<file path="config.mk">
export PLATFORM = ihp-sg13g2
export DESIGN_NAME = match_frame_sched
export DESIGN_NICKNAME = d
export VERILOG_FILES = /design/src/rtl/msched_pkg.sv /design/src/rtl/msched_half_trk.sv /design/src/rtl/match_frame_sched.sv
export SDC_FILE = /design/constraint.sdc
export NUM_CORES = 1
export LEC_CHECK = 0
export BUFFER_PORTS_ARGS = -buffer_cell sg13g2_buf_1
export CELL_PAD_IN_SITES_DETAIL_PLACEMENT = 0
export CELL_PAD_IN_SITES_GLOBAL_PLACEMENT = 2
export CORE_MARGIN = 20
export CORE_UTILIZATION = 31
export DETAILED_ROUTE_END_ITERATION = 12
export GPL_ROUTABILITY_DRIVEN = 0
export GPL_TIMING_DRIVEN = 0
export PLACE_DENSITY_LB_ADDON = 0.12
export SLEW_MARGIN = 0
export SYNTH_ARGS = -nofsm -noshare
export SYNTH_HDL_FRONTEND = slang
export SYNTH_SLANG_ARGS = --single-unit
</file>
<file path="constraint.sdc">
create_clock -name clk -period 0.8 [get_ports clk]
set_clock_uncertainty 0.05 [all_clocks]
set_input_delay 0.08 -clock clk [delete_from_list [all_inputs] [get_ports clk]]
set_output_delay 0.08 -clock clk [all_outputs]
set_load 0.005 [all_outputs]
</file>
<file path="src/rtl/msched_pkg.sv">
// Shared types and constants for the match frame scheduler: FSM states,
// bank-select widths, bank reset assignment.
package msched_pkg;

    localparam int unsigned LB_W = 2;
    localparam int unsigned RB_W = 1;

    typedef enum logic [1:0] {
        IDLE   = 2'd0,
        ROTATE = 2'd1,
        LAUNCH = 2'd2,
        RUN    = 2'd3
    } state_t;

    localparam logic [LB_W-1:0] WL_RST = LB_W'(0);
    localparam logic [LB_W-1:0] RL_RST = LB_W'(1);
    localparam logic [LB_W-1:0] RP_RST = LB_W'(2);
    localparam logic [RB_W-1:0] WR_RST = RB_W'(0);
    localparam logic [RB_W-1:0] RR_RST = RB_W'(1);

    // Current bank roles for both descriptor RAM groups
    typedef struct packed {
        logic [LB_W-1:0] wl;
        logic [LB_W-1:0] rl;
        logic [LB_W-1:0] rp;
        logic [RB_W-1:0] wr;
        logic [RB_W-1:0] rr;
    } bank_set_t;

    localparam bank_set_t BANK_RST = '{wl: WL_RST, rl: RL_RST, rp: RP_RST,
                                       wr: WR_RST, rr: RR_RST};

endpackage

</file>
<file path="src/rtl/msched_half_trk.sv">
// Per-side frame completion tracker: holds the got flag and latched descriptor
// count, drives write-ready, and flags completions that arrive with no free bank.
module msched_half_trk #(
    parameter int unsigned DW = 10
) (
    input  logic          clk,
    input  logic          rst,
    input  logic          frame_done,
    input  logic [DW-1:0] desnum,
    input  logic          clear,
    output logic          got,
    output logic [DW-1:0] count,
    output logic          wr_ready,
    output logic          drop_c
);

    // A completion while the half is still held has nowhere to go
    assign drop_c = frame_done & got;

    always_ff @(posedge clk or negedge rst) begin
        if (!rst) begin
            got      <= 1'b0;
            count    <= '0;
            wr_ready <= 1'b1;
        end else if (clear) begin
            got      <= 1'b0;
            wr_ready <= 1'b1;
        end else if (frame_done && !got) begin
            got      <= 1'b1;
            count    <= desnum;
            wr_ready <= 1'b0;
        end
    end

endmodule

</file>
<file path="src/rtl/match_frame_sched.sv">
// Frame-level scheduler in front of the matcher: rotates descriptor banks,
// latches counts and launches the matcher. Optional statistics via MSCHED_STATS_EN.
module match_frame_sched
    import msched_pkg::*;
#(
    parameter int unsigned DW    = 10,
    parameter int unsigned CNT_W = 16
) (
    input  logic             clk,
    input  logic             rst,
    input  logic             frame_done_l,
    input  logic [DW-1:0]    desnum_l,
    input  logic             frame_done_r,
    input  logic [DW-1:0]    desnum_r,
    output logic             wr_ready_l,
    output logic             wr_ready_r,
    output logic [LB_W-1:0]  wl_bank,
    output logic [RB_W-1:0]  wr_bank,
    output logic [LB_W-1:0]  rl_bank,
    output logic [LB_W-1:0]  rp_bank,
    output logic [RB_W-1:0]  rr_bank,
    output logic [DW-1:0]    desnum_rl,
    output logic [DW-1:0]    desnum_rp,
    output logic [DW-1:0]    desnum_rr,
    output logic             match_start,
    input  logic             match_done,
    output logic             busy,
    output logic             drop_err,
    output logic [CNT_W-1:0] frame_cnt,
    output logic [CNT_W-1:0] drop_cnt
);

    state_t          state;
    state_t          state_nxt;
    logic            rotate_c;
    logic            launch_c;
    logic            prev_valid;
    bank_set_t       banks;
    logic            got_l;
    logic            got_r;
    logic [DW-1:0]   cnt_l;
    logic [DW-1:0]   cnt_r;
    logic            drop_l_c;
    logic            drop_r_c;

    msched_half_trk #(.DW(DW)) u_trk_l (
        .clk        (clk),
        .rst        (rst),
        .frame_done (frame_done_l),
        .desnum     (desnum_l),
        .clear      (rotate_c),
        .got        (got_l),
        .count      (cnt_l),
        .wr_ready   (wr_ready_l),
        .drop_c     (drop_l_c)
    );

    msched_half_trk #(.DW(DW)) u_trk_r (
        .clk        (clk),
        .rst        (rst),
        .frame_done (frame_done_r),
        .desnum     (desnum_r),
        .clear      (rotate_c),
        .got        (got_r),
        .count      (cnt_r),
        .wr_ready   (wr_ready_r),
        .drop_c     (drop_r_c)
    );

    // Next-state: launch only once a previous-left frame exists and L is non-empty
    always_comb begin
        state_nxt = state;
        rotate_c  = 1'b0;
        launch_c  = 1'b0;
        case (state)
            IDLE: begin
                if (got_l && got_r) begin
                    state_nxt = ROTATE;
                end
            end
            ROTATE: begin
                rotate_c  = 1'b1;
                launch_c  = prev_valid && (cnt_l != '0);
                state_nxt = launch_c ? LAUNCH : IDLE;
            end
            LAUNCH: begin
                state_nxt = RUN;
            end
            RUN: begin
                if (match_done) begin
                    state_nxt = IDLE;
                end
            end
            default: begin
                state_nxt = IDLE;
            end
        endcase
    end

    always_ff @(posedge clk or negedge rst) begin
        if (!rst) begin
            state <= IDLE;
        end else begin
            state <= state_nxt;
        end
    end

    // Bank rotation, count hand-off and registered status outputs
    always_ff @(posedge clk or negedge rst) begin
        if (!rst) begin
            banks       <= BANK_RST;
            desnum_rl   <= '0;
            desnum_rp   <= '0;
            desnum_rr   <= '0;
            prev_valid  <= 1'b0;
            match_start <= 1'b0;
            busy        <= 1'b0;
            drop_err    <= 1'b0;
        end else begin
            match_start <= (state_nxt == LAUNCH);
            busy        <= (state_nxt == LAUNCH) || (state_nxt == RUN);
            drop_err    <= drop_l_c | drop_r_c;
            if (rotate_c) begin
                banks      <= '{wl: banks.rp, rl: banks.wl, rp: banks.rl,
                                wr: banks.rr, rr: banks.wr};
                desnum_rp  <= desnum_rl;
                desnum_rl  <= cnt_l;
                desnum_rr  <= cnt_r;
                prev_valid <= 1'b1;
            end
        end
    end

    assign wl_bank = banks.wl;
    assign rl_bank = banks.rl;
    assign rp_bank = banks.rp;
    assign wr_bank = banks.wr;
    assign rr_bank = banks.rr;

`ifdef MSCHED_STATS_EN
    logic [CNT_W-1:0] frame_q;
    logic [CNT_W-1:0] drop_q;

    // Launch count wraps; drop count saturates
    always_ff @(posedge clk or negedge rst) begin
        if (!rst) begin
            frame_q <= '0;
            drop_q  <= '0;
        end else begin
            if (state == LAUNCH) begin
                frame_q <= frame_q + CNT_W'(1);
            end
            if (drop_err && (drop_q != '1)) begin
                drop_q <= drop_q + CNT_W'(1);
            end
        end
    end

    assign frame_cnt = frame_q;
    assign drop_cnt  = drop_q;
`else
    assign frame_cnt = '0;
    assign drop_cnt  = '0;
`endif

endmodule

</file>
<file path="ihp-sg13g2_excerpts/config.mk">
# From ihp-sg13g2/config.mk (excerpt)
# The design's config.mk overrides what is set with ?=.
export DONT_USE_CELLS += \
sg13g2_lgcp_1 \
sg13g2_sighold \
sg13g2_slgcp_1 \
sg13g2_dfrbp_2
export CORE_MARGIN ?= 17.5
export PLACE_DENSITY ?= 0.65
export MIN_ROUTING_LAYER    ?= Metal2
export MAX_ROUTING_LAYER    ?= Metal5
</file>
<file path="ihp-sg13g2_excerpts/tech.lef">
# From ihp-sg13g2/lef/sg13g2_tech.lef (excerpt)
LAYER Metal1
  TYPE ROUTING ;
  DIRECTION HORIZONTAL ;
  PITCH 0.42 ;
  WIDTH 0.16 ;
END Metal1
LAYER Metal2
  TYPE ROUTING ;
  DIRECTION VERTICAL ;
  PITCH 0.48 ;
  WIDTH 0.20 ;
END Metal2
LAYER Metal3
  TYPE ROUTING ;
  DIRECTION HORIZONTAL ;
  PITCH 0.42 ;
  WIDTH 0.20 ;
END Metal3
LAYER Metal4
  TYPE ROUTING ;
  DIRECTION VERTICAL ;
  PITCH 0.48 ;
  WIDTH 0.20 ;
END Metal4
LAYER Metal5
  TYPE ROUTING ;
  DIRECTION HORIZONTAL ;
  PITCH 0.42 ;
  WIDTH 0.20 ;
END Metal5
# From ihp-sg13g2/lef/sg13g2_stdcell.lef (excerpt)
SITE CoreSite
  CLASS CORE ;
  SIZE 0.48 BY 3.78 ;
END CoreSite
</file>
<file path="ihp-sg13g2_excerpts/setRC.tcl">
# From ihp-sg13g2/setRC.tcl (excerpt)
# Resistance in kohm and capacitance in pF, per um of wire. Final timing uses extracted values instead.
set_layer_rc -layer Metal2 -resistance 2.53519E-03 -capacitance 1.69121E-04
set_layer_rc -layer Metal3 -resistance 1.54329E-03 -capacitance 1.82832E-04
set_layer_rc -layer Metal4 -resistance 6.31424E-04 -capacitance 1.66454E-04
set_layer_rc -layer Metal5 -resistance 6.84051E-04 -capacitance 8.57431E-05
set_wire_rc -signal -resistance 2.07259E-03 -capacitance 1.73072E-04
set_wire_rc -clock -resistance 2.48603E-03 -capacitance 1.44812E-04
</file>
<file path="ihp-sg13g2_excerpts/cells.lib">
/* Excerpt of the cell library that the flow read, with its values unchanged. It holds, for a
   selection of cell families, the type with the most total area after synthesis of the first run.
   It also covers part of the worst setup path after synthesis of the first run. Some of that path's
   arcs have their delay table, in full. Where several tables fit an arc's edges, the slowest sets
   its delay; tables that set no delay on this path are left out. Everything else is left out. */
/* ihp-sg13g2/lib/sg13g2_stdcell_typ_1p20V_25C.lib */
library (sg13g2_stdcell_typ_1p20V_25C) {
  delay_model : table_lookup;
  capacitive_load_unit (1,pf);
  leakage_power_unit : "1pW";
  time_unit : "1ns";
  voltage_unit : "1V";
  input_threshold_pct_fall : 50;
  input_threshold_pct_rise : 50;
  nom_temperature : 25;
  nom_voltage : 1.2;
  output_threshold_pct_fall : 50;
  output_threshold_pct_rise : 50;
  slew_lower_threshold_pct_fall : 20;
  slew_lower_threshold_pct_rise : 20;
  slew_upper_threshold_pct_fall : 80;
  slew_upper_threshold_pct_rise : 80;
  operating_conditions (sg13g2_stdcell_typ_1p20V_25C) {
    process : 1;
    temperature : 25;
    voltage : 1.2;
  }
  lu_table_template (TIMING_DELAY_7x7ds1) {
    variable_1 : input_net_transition;
    variable_2 : total_output_net_capacitance;
  }
  cell (sg13g2_buf_1) {
    area : 7.2576;
    cell_leakage_power : 110.317;
    pin (X) {
      direction : "output";
      function : "A";
    }
    pin (A) {
      direction : "input";
      capacitance : 0.00226339;
    }
  }
  cell (sg13g2_buf_4) {
    area : 14.5152;
    pin (X) {
      direction : "output";
      function : "A";
      timing () {
        related_pin : "A";
        timing_sense : positive_unate;
        timing_type : combinational;
        cell_rise (TIMING_DELAY_7x7ds1) {
          index_1 ("0.0186, 0.0966, 0.174, 0.3294, 0.6408, 1.263, 2.5074");
          index_2 ("0.001, 0.0936, 0.156, 0.2592, 0.432, 0.72, 1.2");
          values ( \
            "0.0708627, 0.146472, 0.190494, 0.262318, 0.382614, 0.582578, 0.915767", \
            "0.112562, 0.189354, 0.233147, 0.305124, 0.425221, 0.625319, 0.958699", \
            "0.142069, 0.221334, 0.264958, 0.336668, 0.456993, 0.657009, 0.989728", \
            "0.186016, 0.270647, 0.313167, 0.384914, 0.504516, 0.704125, 1.03711", \
            "0.250398, 0.343617, 0.387176, 0.458528, 0.576566, 0.774763, 1.10751", \
            "0.343592, 0.452729, 0.497676, 0.567669, 0.685707, 0.882699, 1.21466", \
            "0.476174, 0.609273, 0.659483, 0.731131, 0.84833, 1.04444, 1.3752" \
          );
        }
      }
    }
    pin (A) {
      direction : "input";
      capacitance : 0.00370215;
    }
  }
  cell (sg13g2_dfrbpq_1) {
    area : 48.9888;
    cell_leakage_power : 510.516;
    pin (Q) {
      direction : "output";
      function : "IQ";
    }
    pin (CLK) {
      direction : "input";
      capacitance : 0.00276968;
    }
    pin (D) {
      direction : "input";
      capacitance : 0.00141962;
    }
    pin (RESET_B) {
      direction : "input";
      capacitance : 0.00508666;
    }
    ff (IQ,IQN) {
      clear : "RESET_B'";
      clocked_on : "CLK";
      next_state : "D";
    }
  }
  cell (sg13g2_mux2_1) {
    area : 18.144;
    cell_leakage_power : 246.339;
    pin (X) {
      direction : "output";
      function : "(!S*A0)+(S*A1)";
      timing () {
        related_pin : "S";
        timing_sense : negative_unate;
        timing_type : combinational;
        when : "(A0 * !A1)";
        cell_fall (TIMING_DELAY_7x7ds1) {
          index_1 ("0.0186, 0.0966, 0.174, 0.3294, 0.6408, 1.263, 2.5074");
          index_2 ("0.001, 0.0234, 0.039, 0.0648, 0.108, 0.18, 0.3");
          values ( \
            "0.138607, 0.204684, 0.240811, 0.299048, 0.395457, 0.555442, 0.821987", \
            "0.171992, 0.237997, 0.274246, 0.332492, 0.428918, 0.58914, 0.855724", \
            "0.193266, 0.259153, 0.295551, 0.353757, 0.450214, 0.610351, 0.876965", \
            "0.223782, 0.289763, 0.326061, 0.384371, 0.480781, 0.640974, 0.90745", \
            "0.268417, 0.334422, 0.370815, 0.429111, 0.525507, 0.685743, 0.952196", \
            "0.330238, 0.396961, 0.433315, 0.491585, 0.588106, 0.748273, 1.01484", \
            "0.412935, 0.481315, 0.517845, 0.576458, 0.672935, 0.833431, 1.0999" \
          );
        }
      }
    }
    pin (A0) {
      direction : "input";
      capacitance : 0.00278055;
    }
    pin (A1) {
      direction : "input";
      capacitance : 0.00288461;
    }
    pin (S) {
      direction : "input";
      capacitance : 0.00505031;
    }
  }
  cell (sg13g2_nand2b_1) {
    area : 9.072;
    pin (Y) {
      direction : "output";
      function : "!(!A_N*B)";
      timing () {
        related_pin : "A_N";
        timing_sense : positive_unate;
        timing_type : combinational;
        cell_rise (TIMING_DELAY_7x7ds1) {
          index_1 ("0.0186, 0.0966, 0.174, 0.3294, 0.6408, 1.263, 2.5074");
          index_2 ("0.001, 0.0234, 0.039, 0.0648, 0.108, 0.18, 0.3");
          values ( \
            "0.0520899, 0.117563, 0.161084, 0.23316, 0.35317, 0.5536, 0.887144", \
            "0.0854411, 0.151485, 0.195193, 0.267197, 0.387421, 0.587662, 0.921631", \
            "0.106475, 0.173123, 0.216762, 0.288729, 0.409, 0.609352, 0.943071", \
            "0.136113, 0.205001, 0.248552, 0.320037, 0.440378, 0.640785, 0.97438", \
            "0.176159, 0.251246, 0.294552, 0.365985, 0.48575, 0.68581, 1.01954", \
            "0.230913, 0.318409, 0.361631, 0.432675, 0.552261, 0.75204, 1.08467", \
            "0.301708, 0.409804, 0.456663, 0.529058, 0.649462, 0.848381, 1.18183" \
          );
        }
      }
    }
    pin (A_N) {
      direction : "input";
      capacitance : 0.00224218;
    }
    pin (B) {
      direction : "input";
      capacitance : 0.00302537;
    }
  }
  cell (sg13g2_o21ai_1) {
    area : 9.072;
    cell_leakage_power : 126.64;
    pin (Y) {
      direction : "output";
      function : "!((A1+A2)*B1)";
    }
    pin (A1) {
      direction : "input";
      capacitance : 0.00337155;
    }
    pin (A2) {
      direction : "input";
      capacitance : 0.0033406;
    }
    pin (B1) {
      direction : "input";
      capacitance : 0.00320963;
    }
  }
}
</file>
## Word level (Yosys, flattened, before mapping)

Index checks and enable logic that the tools add are counted.

| storage, ports and cells | value |
|---|---|
| input port bits | 25 |
| bits in registers | 68 |
| output and inout port bits | 75 |
| logic and storage cells | 54 |

| cells by class | value |
|---|---|
| bitwise gates (word level) | 4 |
| reductions and logical operators | 13 |
| eq/ne operators | 5 |
| mux-type cells | 13 |

Operators with widths:

| kind | number |
|---|---|
| 10-bit nonzero test | 1 |
| 1-bit two-way mux | 9 |
| 2-bit equality test (second input constant) | 4 |
| 2-bit one-hot mux with 4 select lines | 1 |
| 2-bit two-way mux | 3 |
| 1-bit logical AND | 4 |
| 2-bit AND reduction | 2 |
| 2-bit nonzero test | 2 |
| 1-bit bitwise AND | 2 |
| 2-bit by 1-bit equality test with 1-bit output (second input constant) | 1 |
| 1-bit zero test | 2 |
| 2-bit zero test | 1 |
| 1-bit logical OR | 1 |
| 1-bit inverter | 1 |
| 1-bit bitwise OR | 1 |

## Logic depth before layout (Yosys ltp)

Gate-level depths: netlist of the first run.

| depth | value |
|---|---|
| depth after elaboration | 6 |
| depth in mapped cells | 5 |
| gate-level depth less buffers | 3 |

## By module

From an unflattened synthesis of the first run, not the netlist that was laid out.

| unflattened totals | value |
|---|---|
| cell total of the unflattened synthesis | 204 |
| area total of the unflattened synthesis | 5,105.7 um^2 |

By module, submodules not included:

| module | cells each | instances | area each (um^2) |
|---|---|---|---|
| match_frame_sched | 144 | 1 | 3,392.9 |
| msched_half_trk | 30 | 2 | 856.4 |

## Least setup slack after synthesis of the first run

Ideal clock, no wire load.

| path | value |
|---|---|
| kind | reg2reg |
| start point | register, netlist name busy |
| end point | register desnum_rl[8] |
| path slack | -0.053 ns |
| data required time | 0.628 ns |
| buffers on the path | 2 |
| stages on the path, launching flop included | 5 |
| arrival | 0.681 ns |
| cell sequence | dfrbpq_1 nand2b_1 buf_4 buf_4 mux2_1 |

RTL lines:

| what | RTL line | source |
|---|---|---|
| end signal, assigned | match_frame_sched.sv:127 | `desnum_rl <= cnt_l;` |
| end, declared | match_frame_sched.sv:22 | `output logic [DW-1:0] desnum_rl,` |

## Cells and area after synthesis of the first run, for the excerpt's cell types

Instances and area:

| cell | number | total area (um^2) |
|---|---|---|
| dfrbpq_1 | 67 | 3,282.2 |
| mux2_1 | 50 | 907.2 |
| buf_1 | 32 | 232.2 |
| o21ai_1 | 10 | 90.7 |
| nand2b_1 | 4 | 36.3 |
| buf_4 | 2 | 29.0 |
| other types (13) | 36 | 388.2 |
| all cells | 201 | 4,966.0 |

## Slew, load and delay along the worst setup path after synthesis of the first run

Ideal clock, no wire load.

| launch | value |
|---|---|
| kind | reg2reg |
| clock arrival at the launching flip-flop | 0.0000 ns |

Arc by arc:

| cell | pins | edges | slew at the input (ns) | fanout | load capacitance (pF) | cell delay (ns) | output arrival (ns) |
|---|---|---|---|---|---|---|---|
| dfrbpq_1 | CLK to Q | rise to rise | 0.0000 | 4 | 0.0160 | 0.1910 | 0.1910 |
| nand2b_1 | A_N to Y | rise to rise | 0.0748 | 1 | 0.0039 | 0.0845 | 0.2756 |
| buf_4 | A to X | rise to rise | 0.0354 | 9 | 0.0494 | 0.1195 | 0.3951 |
| buf_4 | A to X | rise to rise | 0.0655 | 10 | 0.0410 | 0.1289 | 0.5239 |
| mux2_1 | S to X | rise to fall | 0.0584 | 1 | 0.0014 | 0.1569 | 0.6808 |

| at the end point | value |
|---|---|
| arrival | 0.6808 ns |
| data required time | 0.6282 ns |
| path slack | -0.0527 ns |

==> results of run 1 <==
## registers in the layout (all words and copies together), names as in the netlist, 2 cells and up
name / cells
desnum_rp: 10
rl_bank: 2
u_trk_r.count: 10
u_trk_l.count: 10
rp_bank: 2
desnum_rl: 10
desnum_rr: 10
wl_bank: 2
## power groups by stage
stage	Sequential, mW	Combinational (mW)	Clock, mW
after floorplan	7.41	2.09	0
after global placement	7.54	3.12	0
after detailed placement	7.55	3.21	0
after CTS	7.51	4.10	2.58
after global routing	7.71	4.64	2.73
final	7.55	4.23	2.51
## repair_timing
action / CTS / global route
hold buffers: 23 / 0
endpoints found under the hold margin: 27 / 0
setup buffers: 15 / 9
pin swaps: 7 / 2
setup endpoints to repair: 78 / 92
gates resized for setup: 37 / 41
## area by class of cell
type	count	area share (%)
multi-input cells	86	17.68
tie cells	32	3.215
plain buffers	39	5.602
repair buffers	129	20.42
clock inverters	13	0.9797
clock buffers	17	5.426
flip-flops and latches	67	45.97
inverters	8	0.7033
## logic make-up (layout without fill, tap and decap cells)
logic type,count (synthesis),after routing,share of synthesized area (%)
AOI/OAI and AO/OA,13,13,2.411
muxes,52,52,19.07
and+or+nand+nor,21,21,4.056
DFF,67,67,66.09
other,1,32,0.1461
buffers and inverters,47,206,8.221
## synthesized netlist by cell type, types with 2 or more instances
library cell / number
dfrbpq_1: 67
mux2_1: 50
buf_1: 32
nand2_1: 10
o21ai_1: 10
inv_1: 8
buf_8: 4
nand2b_1: 4
a21oi_1: 2
buf_4: 2
mux2_2: 2
nor2_2: 2
or4_1: 2
## worst paths after layout
kind	from	endpoint	slack, ns	cells past startpoint
worst max-delay path	busy	desnum_rl[4]	-0.12	6
worst min-delay path	rst	u_trk_l.wr_ready	0.09	2
worst max register to register	busy	desnum_rl[4]	-0.12	6
worst min register to register	wr_bank	rr_bank	0.23	1
max in group asynchronous	rst	desnum_rr[3]	0.12	4
min in group clk	wr_bank	rr_bank	0.23	1
## layer usage
layer	track usage (%)	vias to the layer above	routed length [um]
Metal1	-	1050	-
Metal2	11.84	798	5282
Metal3	9.011	2	4854
Metal4	0	0	7
Metal5	0	-	0
==> run_results.csv, run 1 <==
group,metric,value,unit
run_status,status,"finished with violations",
run_status,violations,"fanout limit, setup timing",
global_route,grt_pass1_vias,2184,
sta,tightest_slew,0.2451,ns
cells_and_area,area_delta_synth_final,45.45,%
clock_tree,cts_root_buf,"buf_4",
routing,drtIter0Drc,49,
power_and_ir_drop,p_total,14.29,mW
place,dpl_worst_slack,-0.6298,ns
global_route,grt_usage,5.144,%
critical_path,cpPeakStageDelay,0.19,ns
critical_path,cp_top_family,"buffers and inverters",
cells_and_area,fillCellCount,897,
routing,dr.pass1.iters,4,
critical_path,critPathMaxFanout,8,
sta,slew_viol_final,0,
global_route,grt.overflow.total,0,
synthesis,ys_warn_count,1,
critical_path,path_buf_inv,4,
cells_and_area,fin_util,47.30,%
global_route,grt_pass1_wl,15.21,mm
synthesis,synth_top_cell_by_area,"dfrbpq_1",
sta,hold_viol,0,
power_and_ir_drop,powerDensity,1979,mW/mm^2
sta,rsz0062_at_grt,"true",
worst_hold_path,worstHoldPathType,"in -> async",
cells_and_area,final_common_cell,"buf_1",
clock_tree,h-tree-depth,4,
synthesis,synth-main-ff-cell,"dfrbpq_1",
power_and_ir_drop,p_clk_share,17.6,%
cells_and_area,final_cell_mix,"108 x buf_1, 50 x mux2_1, 46 x dfrbpq_1",
sta,clock.fmax,1087,MHz
routing,wl_per_cell,25.94,um
cells_and_area,nets,405,
power_and_ir_drop,combPwrFrac,29.6,%
sta,setup_slack,-0.1202,ns
place,dpl-instance-area,0.005821,mm^2
synthesis,syn_inst,201,
synthesis,syn_area_per_cell,24.71,um^2
routing,vias_per_cell,4.731,
critical_path,start_kind,"flop",
place,portBuffers,67,
synthesis,synth_top_area_share,66.09,%
sta,tns,-5.398,ns
critical_path,worstSetupPathType,"reg -> reg",
critical_path,cp_cell_sequence,"nand2b_1 -> buf_8 -> buf_16 -> buf_8 -> buf_16 -> mux2_1",
floorplanning,start_util,32.52,%
sta,finalCritPeriodShare,115.0,%
routing,drt-total-wl,10.14,mm
clock_tree,cts-buffers-inserted,17,
sta,holdWs,0.09002,ns
floorplanning,row_count,32,
clock_tree,cts.sinks,67,
sta,drv_fanout,1,
floorplanning,die-height,166.6,um
power_and_ir_drop,leakage,558.5,nW
cells_and_area,diodes,0,
sta,setup_violations,62,
power_and_ir_drop,switchingPower,2.948,mW
floorplanning,taps,0,
cells_and_area,seqCellArea,0.003320,mm^2
routing,ant_nets,0,
floorplanning,io_pins,100,
critical_path,worstPathRequired,0.97,ns
power_and_ir_drop,p_int,11.35,mW
power_and_ir_drop,power_frac_seq,52.8,%
sta,min_period,0.9202,ns
synthesis,ys_ff_latch,67,
critical_path,slowest_stage,"dfrbpq_2",
cells_and_area,multiInputGateArea,0.001277,mm^2
clock_tree,clockBufferDepth,2,
synthesis,yosys-top-cells-area,"dfrbpq_1 66%, mux2_1 18%, buf_1 4.7%",
cells_and_area,drive_gt1_share,22.25,%
place,hpwl,7.540,mm
synthesis,ys_types,19,
cells_and_area,final_area,0.007223,mm^2
run,maxCapViolCount,0,
floorplanning,coreArea,0.01527,mm^2
floorplanning,die_w,166.6,um
clock_tree,clk_latency,0.34,ns
critical_path,arrival,1.09,ns
routing,vias,1850,
power_and_ir_drop,sw_frac_of_total,20.62,%
routing,drcViolationCount,0,
floorplanning,dieArea,0.02774,mm^2
synthesis,synth_area,0.004966,mm^2
place,place_inst,316,
sta,slew_headroom,90.22,%
global_route,grt_antenna_before_repair,0,
synthesis,synth-seq-area-share,66.09,%
critical_path,crit_path_end_kind,"flop",
global_route,grt_max_degree,17,
clock_tree,clk_pin_slew,0.03,ns
power_and_ir_drop,ir_drop,19380,uV
clock_tree,cts_tree,"done",
cells_and_area,final_cells,391,
Note: power is estimated with default switching activity, not from simulation.
==> inputs of run 2 (changes only) <==
--- a/config.mk
+++ b/config.mk
@@ -13,7 +13,7 @@
 export DETAILED_ROUTE_END_ITERATION = 12
 export GPL_ROUTABILITY_DRIVEN = 0
 export GPL_TIMING_DRIVEN = 0
-export PLACE_DENSITY_LB_ADDON = 0.12
+export PLACE_DENSITY_LB_ADDON = 0.1
 export SLEW_MARGIN = 0
 export SYNTH_ARGS = -nofsm -noshare
 export SYNTH_HDL_FRONTEND = slang
==> run_results.csv, run 2 (synthesized netlist as in run 1, its figures left out) <==
group,metric,value,unit
floorplanning,row_count,32,
clock_tree,cts_tree,"done",
critical_path,start_kind,"flop",
clock_tree,clockBufferDepth,2,
global_route,grt_pass1_vias,2137,
run,maxCapViolCount,0,
cells_and_area,final_cell_mix,"110 x buf_1, 51 x dfrbpq_1, 50 x mux2_1",
critical_path,crit_path_end_kind,"flop",
critical_path,arrival,1.07,ns
run_status,violations,"fanout limit, setup timing",
cells_and_area,multiInputGateArea,0.001276,mm^2
clock_tree,clk_latency,0.33,ns
sta,setup_slack,-0.1134,ns
routing,wl_per_cell,26.20,um
floorplanning,start_util,32.52,%
sta,finalCritPeriodShare,114.2,%
sta,hold_viol,0,
sta,slew_viol_final,0,
global_route,grt_pass1_wl,15.40,mm
sta,slew_headroom,90.48,%
clock_tree,cts-buffers-inserted,17,
power_and_ir_drop,leakage,557.9,nW
routing,dr.pass1.iters,2,
sta,holdWs,0.03388,ns
floorplanning,die_w,166.6,um
sta,tns,-5.191,ns
floorplanning,coreArea,0.01527,mm^2
clock_tree,cts_root_buf,"buf_4",
global_route,grt.overflow.total,0,
power_and_ir_drop,powerDensity,2002,mW/mm^2
routing,drcViolationCount,0,
cells_and_area,fin_util,47.28,%
floorplanning,taps,0,
place,hpwl,7.728,mm
sta,min_period,0.9134,ns
worst_hold_path,worstHoldPathType,"in -> async",
routing,vias,1854,
routing,drt-total-wl,10.17,mm
clock_tree,cts.sinks,67,
power_and_ir_drop,ir_drop,24560,uV
sta,drv_fanout,1,
clock_tree,clk_pin_slew,0.03,ns
cells_and_area,final_common_cell,"buf_1",
place,portBuffers,67,
sta,tightest_slew,0.2387,ns
place,dpl-instance-area,0.005828,mm^2
critical_path,critPathMaxFanout,8,
global_route,grt_max_degree,17,
cells_and_area,final_area,0.007220,mm^2
sta,setup_violations,62,
floorplanning,io_pins,100,
floorplanning,die-height,166.6,um
critical_path,worstSetupPathType,"reg -> reg",
critical_path,worstPathRequired,0.96,ns
cells_and_area,seqCellArea,0.003311,mm^2
global_route,grt_usage,5.176,%
run_status,status,"finished with violations",
routing,ant_nets,0,
cells_and_area,drive_gt1_share,19.07,%
sta,clock.fmax,1095,MHz
routing,drtIter0Drc,75,
critical_path,r2r_cells,6,
cells_and_area,diodes,0,
cells_and_area,area_delta_synth_final,45.38,%
cells_and_area,fillCellCount,897,
sta,rsz0062_at_grt,"true",
cells_and_area,nets,402,
routing,vias_per_cell,4.778,
global_route,grt_antenna_before_repair,0,
floorplanning,dieArea,0.02774,mm^2
clock_tree,h-tree-depth,4,
[run 2: changes by cell type in the layout (fill, tap and decap cells not counted), moves of 2 or more]
cell / before / now
inv_2: 4 / 1
dfrbpq_2: 21 / 16
buf_2: 21 / 13
dfrbpq_1: 46 / 51
inv_1: 17 / 20
buf_8: 25 / 28
buf_1: 108 / 110
[run 2: what timing repair did]
item | CTS | global route
gates cloned | 0 | 0
hold buffers | 23 | 0
setup endpoints to repair | 63 | 77
setup buffers | 13 | 6
endpoints found under the hold margin | 27 | 0
gates resized for setup | 40 | 29
pin swaps | 5 | 1
[run 2: path summary, 6_finish.rpt]
kind / start / end / slack [ns]
max: busy / desnum_rp[1] / -0.11
min: rst / u_trk_l.wr_ready / 0.03
max reg2reg: busy / desnum_rp[1] / -0.11
min reg2reg: rl_bank[0] / rp_bank[0] / 0.24
max in group asynchronous: rst / u_trk_l.got / 0.11
min in group clk: rl_bank[0] / rp_bank[0] / 0.24
[run 2: layer usage]
layer | GRT usage, % | wire (um)
Metal4 | 0 | 0
Metal2 | 11.62 | 5238
Metal3 | 9.295 | 4927
Metal5 | 0 | 0
[run 2: where the power goes]
part | total, mW | switching, mW | internal [mW]
clock network | 2.52 | 0.962 | 1.55
logic | 4.40 | 1.44 | 2.96
registers | 7.54 | 0.604 | 6.93
[run 2: final cells by class]
cell class | count | area share (%)
Multi-Input combinational cell | 86 | 17.67
Clock inverter | 13 | 0.9801
Buffer | 38 | 5.579
Timing Repair Buffer | 127 | 20.63
Sequential cell | 67 | 45.87
Clock buffer | 17 | 5.428
Tie cell | 32 | 3.217
Inverter | 8 | 0.6283
[run 2: metrics by stage]
step                      instances  setup WS [ns]  power (mW)
after global placement          299         -1.260       10.65
final                           388        -0.1134       14.45
after global routing            388        -0.1595       15.19
after detailed placement        317        -0.6413       10.79
after floorplan                 232     -0.0006102       9.496
after CTS                       382        -0.1335       14.25
[run 2: critical path, cell delays in order (launching register included)]
cell and delay (ns):
dfrbpq_2 0.18, nand2b_1 0.10, buf_8 0.10, buf_16 0.08, buf_16 0.07, buf_16 0.07
mux2_1 0.14
==> inputs of run 3 (changes only) <==
--- a/config.mk
+++ b/config.mk
@@ -9,7 +9,7 @@
 export CELL_PAD_IN_SITES_DETAIL_PLACEMENT = 0
 export CELL_PAD_IN_SITES_GLOBAL_PLACEMENT = 2
 export CORE_MARGIN = 20
-export CORE_UTILIZATION = 31
+export CORE_UTILIZATION = 35
 export DETAILED_ROUTE_END_ITERATION = 12
 export GPL_ROUTABILITY_DRIVEN = 0
 export GPL_TIMING_DRIVEN = 0
==> constraint.sdc (replaced) <==
create_clock -name clk -period 1 [get_ports clk]
set_clock_uncertainty 0.05 [all_clocks]
set_input_delay 0.1 -clock clk [delete_from_list [all_inputs] [get_ports clk]]
set_output_delay 0.1 -clock clk [all_outputs]
set_load 0.005 [all_outputs]
==> run_results.csv, run 3 (synthesized netlist as in run 1, its figures left out) <==
group,metric,value,unit
power_and_ir_drop,switchingPower,2.247,mW
cells_and_area,fin_util,50.84,%
clock_tree,cts.sinks,67,
critical_path,path_common_cell,"buf_8",
floorplanning,start_util,36.94,%
floorplanning,row_count,30,
cells_and_area,area_delta_synth_final,37.63,%
global_route,grt_pass1_wl,15.26,mm
critical_path,path_buf_inv,4,
global_route,grt_antenna_before_repair,0,
critical_path,critPathMaxFanout,8,
routing,dr.pass1.iters,4,
power_and_ir_drop,sw_frac_of_total,20.76,%
critical_path,reg2reg_setup_slack,0.05,ns
routing,wl_metal2,4.946,mm
routing,wl_metal4,2,um
power_and_ir_drop,power_frac_seq,55.3,%
routing,ant_nets,0,
global_route,grt_usage,5.596,%
floorplanning,io_pins,100,
power_and_ir_drop,combPwrFrac,26.2,%
run_status,status,"finished with violations",
worst_hold_path,worstHoldPathType,"in -> async",
sta,hold_viol,0,
critical_path,slowest_stage,"dfrbpq_2",
routing,drtIter0Drc,47,
sta,slew_viol_final,0,
critical_path,cpPeakStageDelay,0.20,ns
place,hpwl,7.478,mm
routing,vias_per_cell,4.848,
routing,drt-total-wl,9.681,mm
clock_tree,cts_tree,"done",
routing,wl_per_cell,25.89,um
place,portBuffers,67,
critical_path,cp_cell_sequence,"nand2b_1 -> buf_8 -> buf_16 -> buf_4 -> buf_8 -> mux2_1",
floorplanning,coreArea,0.01344,mm^2
cells_and_area,drive_gt1_share,10.96,%
routing,drcViolationCount,0,
cells_and_area,final_cells,374,
global_route,grt.overflow.total,0,
run,maxCapViolCount,0,
clock_tree,clk_pin_slew,0.03,ns
floorplanning,taps,0,
floorplanning,die-height,159.1,um
clock_tree,cts_root_buf,"buf_4",
floorplanning,dieArea,0.02532,mm^2
run_status,violations,"fanout limit",
clock_tree,cts-buffers-inserted,17,
sta,holdWs,0.1011,ns
critical_path,worstPathRequired,1.16,ns
clock_tree,clockBufferDepth,2,
power_and_ir_drop,ir_drop,20780,uV
routing,vias,1813,
cells_and_area,final_common_cell,"buf_1",
power_and_ir_drop,p_int,8.575,mW
critical_path,arrival,1.11,ns
critical_path,crit_path_end_kind,"flop",
power_and_ir_drop,powerDensity,1583,mW/mm^2
sta,slew_headroom,90.66,%
critical_path,start_kind,"flop",
clock_tree,h-tree-depth,4,
routing,wl_metal3,4.732,mm
sta,finalCritPeriodShare,94.73,%
sta,tightest_slew,0.2342,ns
critical_path,cp_top_family,"buffers and inverters",
power_and_ir_drop,p_clk_share,18.5,%
global_route,grt_max_degree,17,
critical_path,r2r_cells,6,
critical_path,worstSetupPathType,"reg -> reg",
critical_path,r2r_start,"busy",
cells_and_area,final_cell_mix,"113 x buf_1, 65 x dfrbpq_1, 50 x mux2_1",
critical_path,rr_endpoint,"desnum_rr[3]",
sta,drv_fanout,1,
cells_and_area,nets,388,
sta,tns,0,ns
global_route,grt_pass1_vias,2177,
floorplanning,die_w,159.1,um
sta,clock.fmax,1056,MHz
place,place_inst,316,
power_and_ir_drop,p_total,10.82,mW
sta,min_period,0.9473,ns
clock_tree,clk_latency,0.33,ns
cells_and_area,diodes,0,
sta,setup_violations,0,
power_and_ir_drop,leakage,464.7,nW
-- run 3: cell count changes in the layout (fill, tap and decap cells not counted), sizes merged --
cell	before	now
buf	159	144
dlygate4sd3	23	24
-- run 3: metrics by stage --
stage / area [um^2] / setup WS (ns)
6_report: 6835 / 0.05268
5_1_grt: 6835 / -0.003318
4_1_cts: 6753 / 0.006267
3_3_place_gp: 5677 / -1.064
2_1_floorplan: 5191 / 0.1473
3_5_place_dp: 5801 / -0.4446
-- run 3: power by group through the flow --
| stage | logic (mW) | clock network [mW] | registers (mW) |
|---|---|---|---|
| floorplan | 1.63 | 0 | 5.92 |
| detailed placement | 2.52 | 0 | 6.03 |
| global route | 3.14 | 2.17 | 6.11 |
| finish | 2.84 | 2.00 | 5.98 |
| CTS | 2.79 | 2.05 | 6.01 |
| global placement | 2.43 | 0 | 6.03 |
-- run 3: worst max-delay path by stage --
stage	depth (start not counted)	slack (ns)	from	to
floorplan	4	0.15	busy	desnum_rl[8]
global placement	1	-1.06	rst	desnum_rr[9]
detailed placement	6	-0.44	busy	desnum_rp[7]
CTS	6	0.006	busy	desnum_rr[2]
global route	5	-0.003	state[0]	busy
finish	6	0.05	busy	desnum_rr[3]
-- run 3: layer usage --
metal   part of all wire [%]  vias up  GRT usage (%)
Metal3                    49        2          9.990
Metal2                    51      804          12.65
Metal5                     0        -              0
Metal4                 0.021        0              0
Metal1                     -     1007              -
-- run 3: worst register-to-register path, delay by kind of cell (launching register included) --
kind                   cells  stage delay (ns)
muxes                      1             0.15
buffers and inverters      4             0.34
and+or+nand+nor            1             0.09
DFF                        1             0.20
-- run 3: final cells by class --
class | instances | area, um^2
multi-input combinational | 86 | 1279
clock buffer | 17 | 391.9
tie | 32 | 232.2
clock inverter | 13 | 70.76
sequential | 67 | 3286
timing repair buffer | 112 | 1158
inverter | 8 | 43.55
buffer | 39 | 373.8
fill | 750 | 6610
-- run 3: repair_timing --
action                                  CTS  global route
endpoints found under the hold margin    27             0
hold buffers                             24             0
setup buffers                             2             2
resized for setup                        18             8
endpoints found under the setup margin   54            35
pin swaps                                 0             0
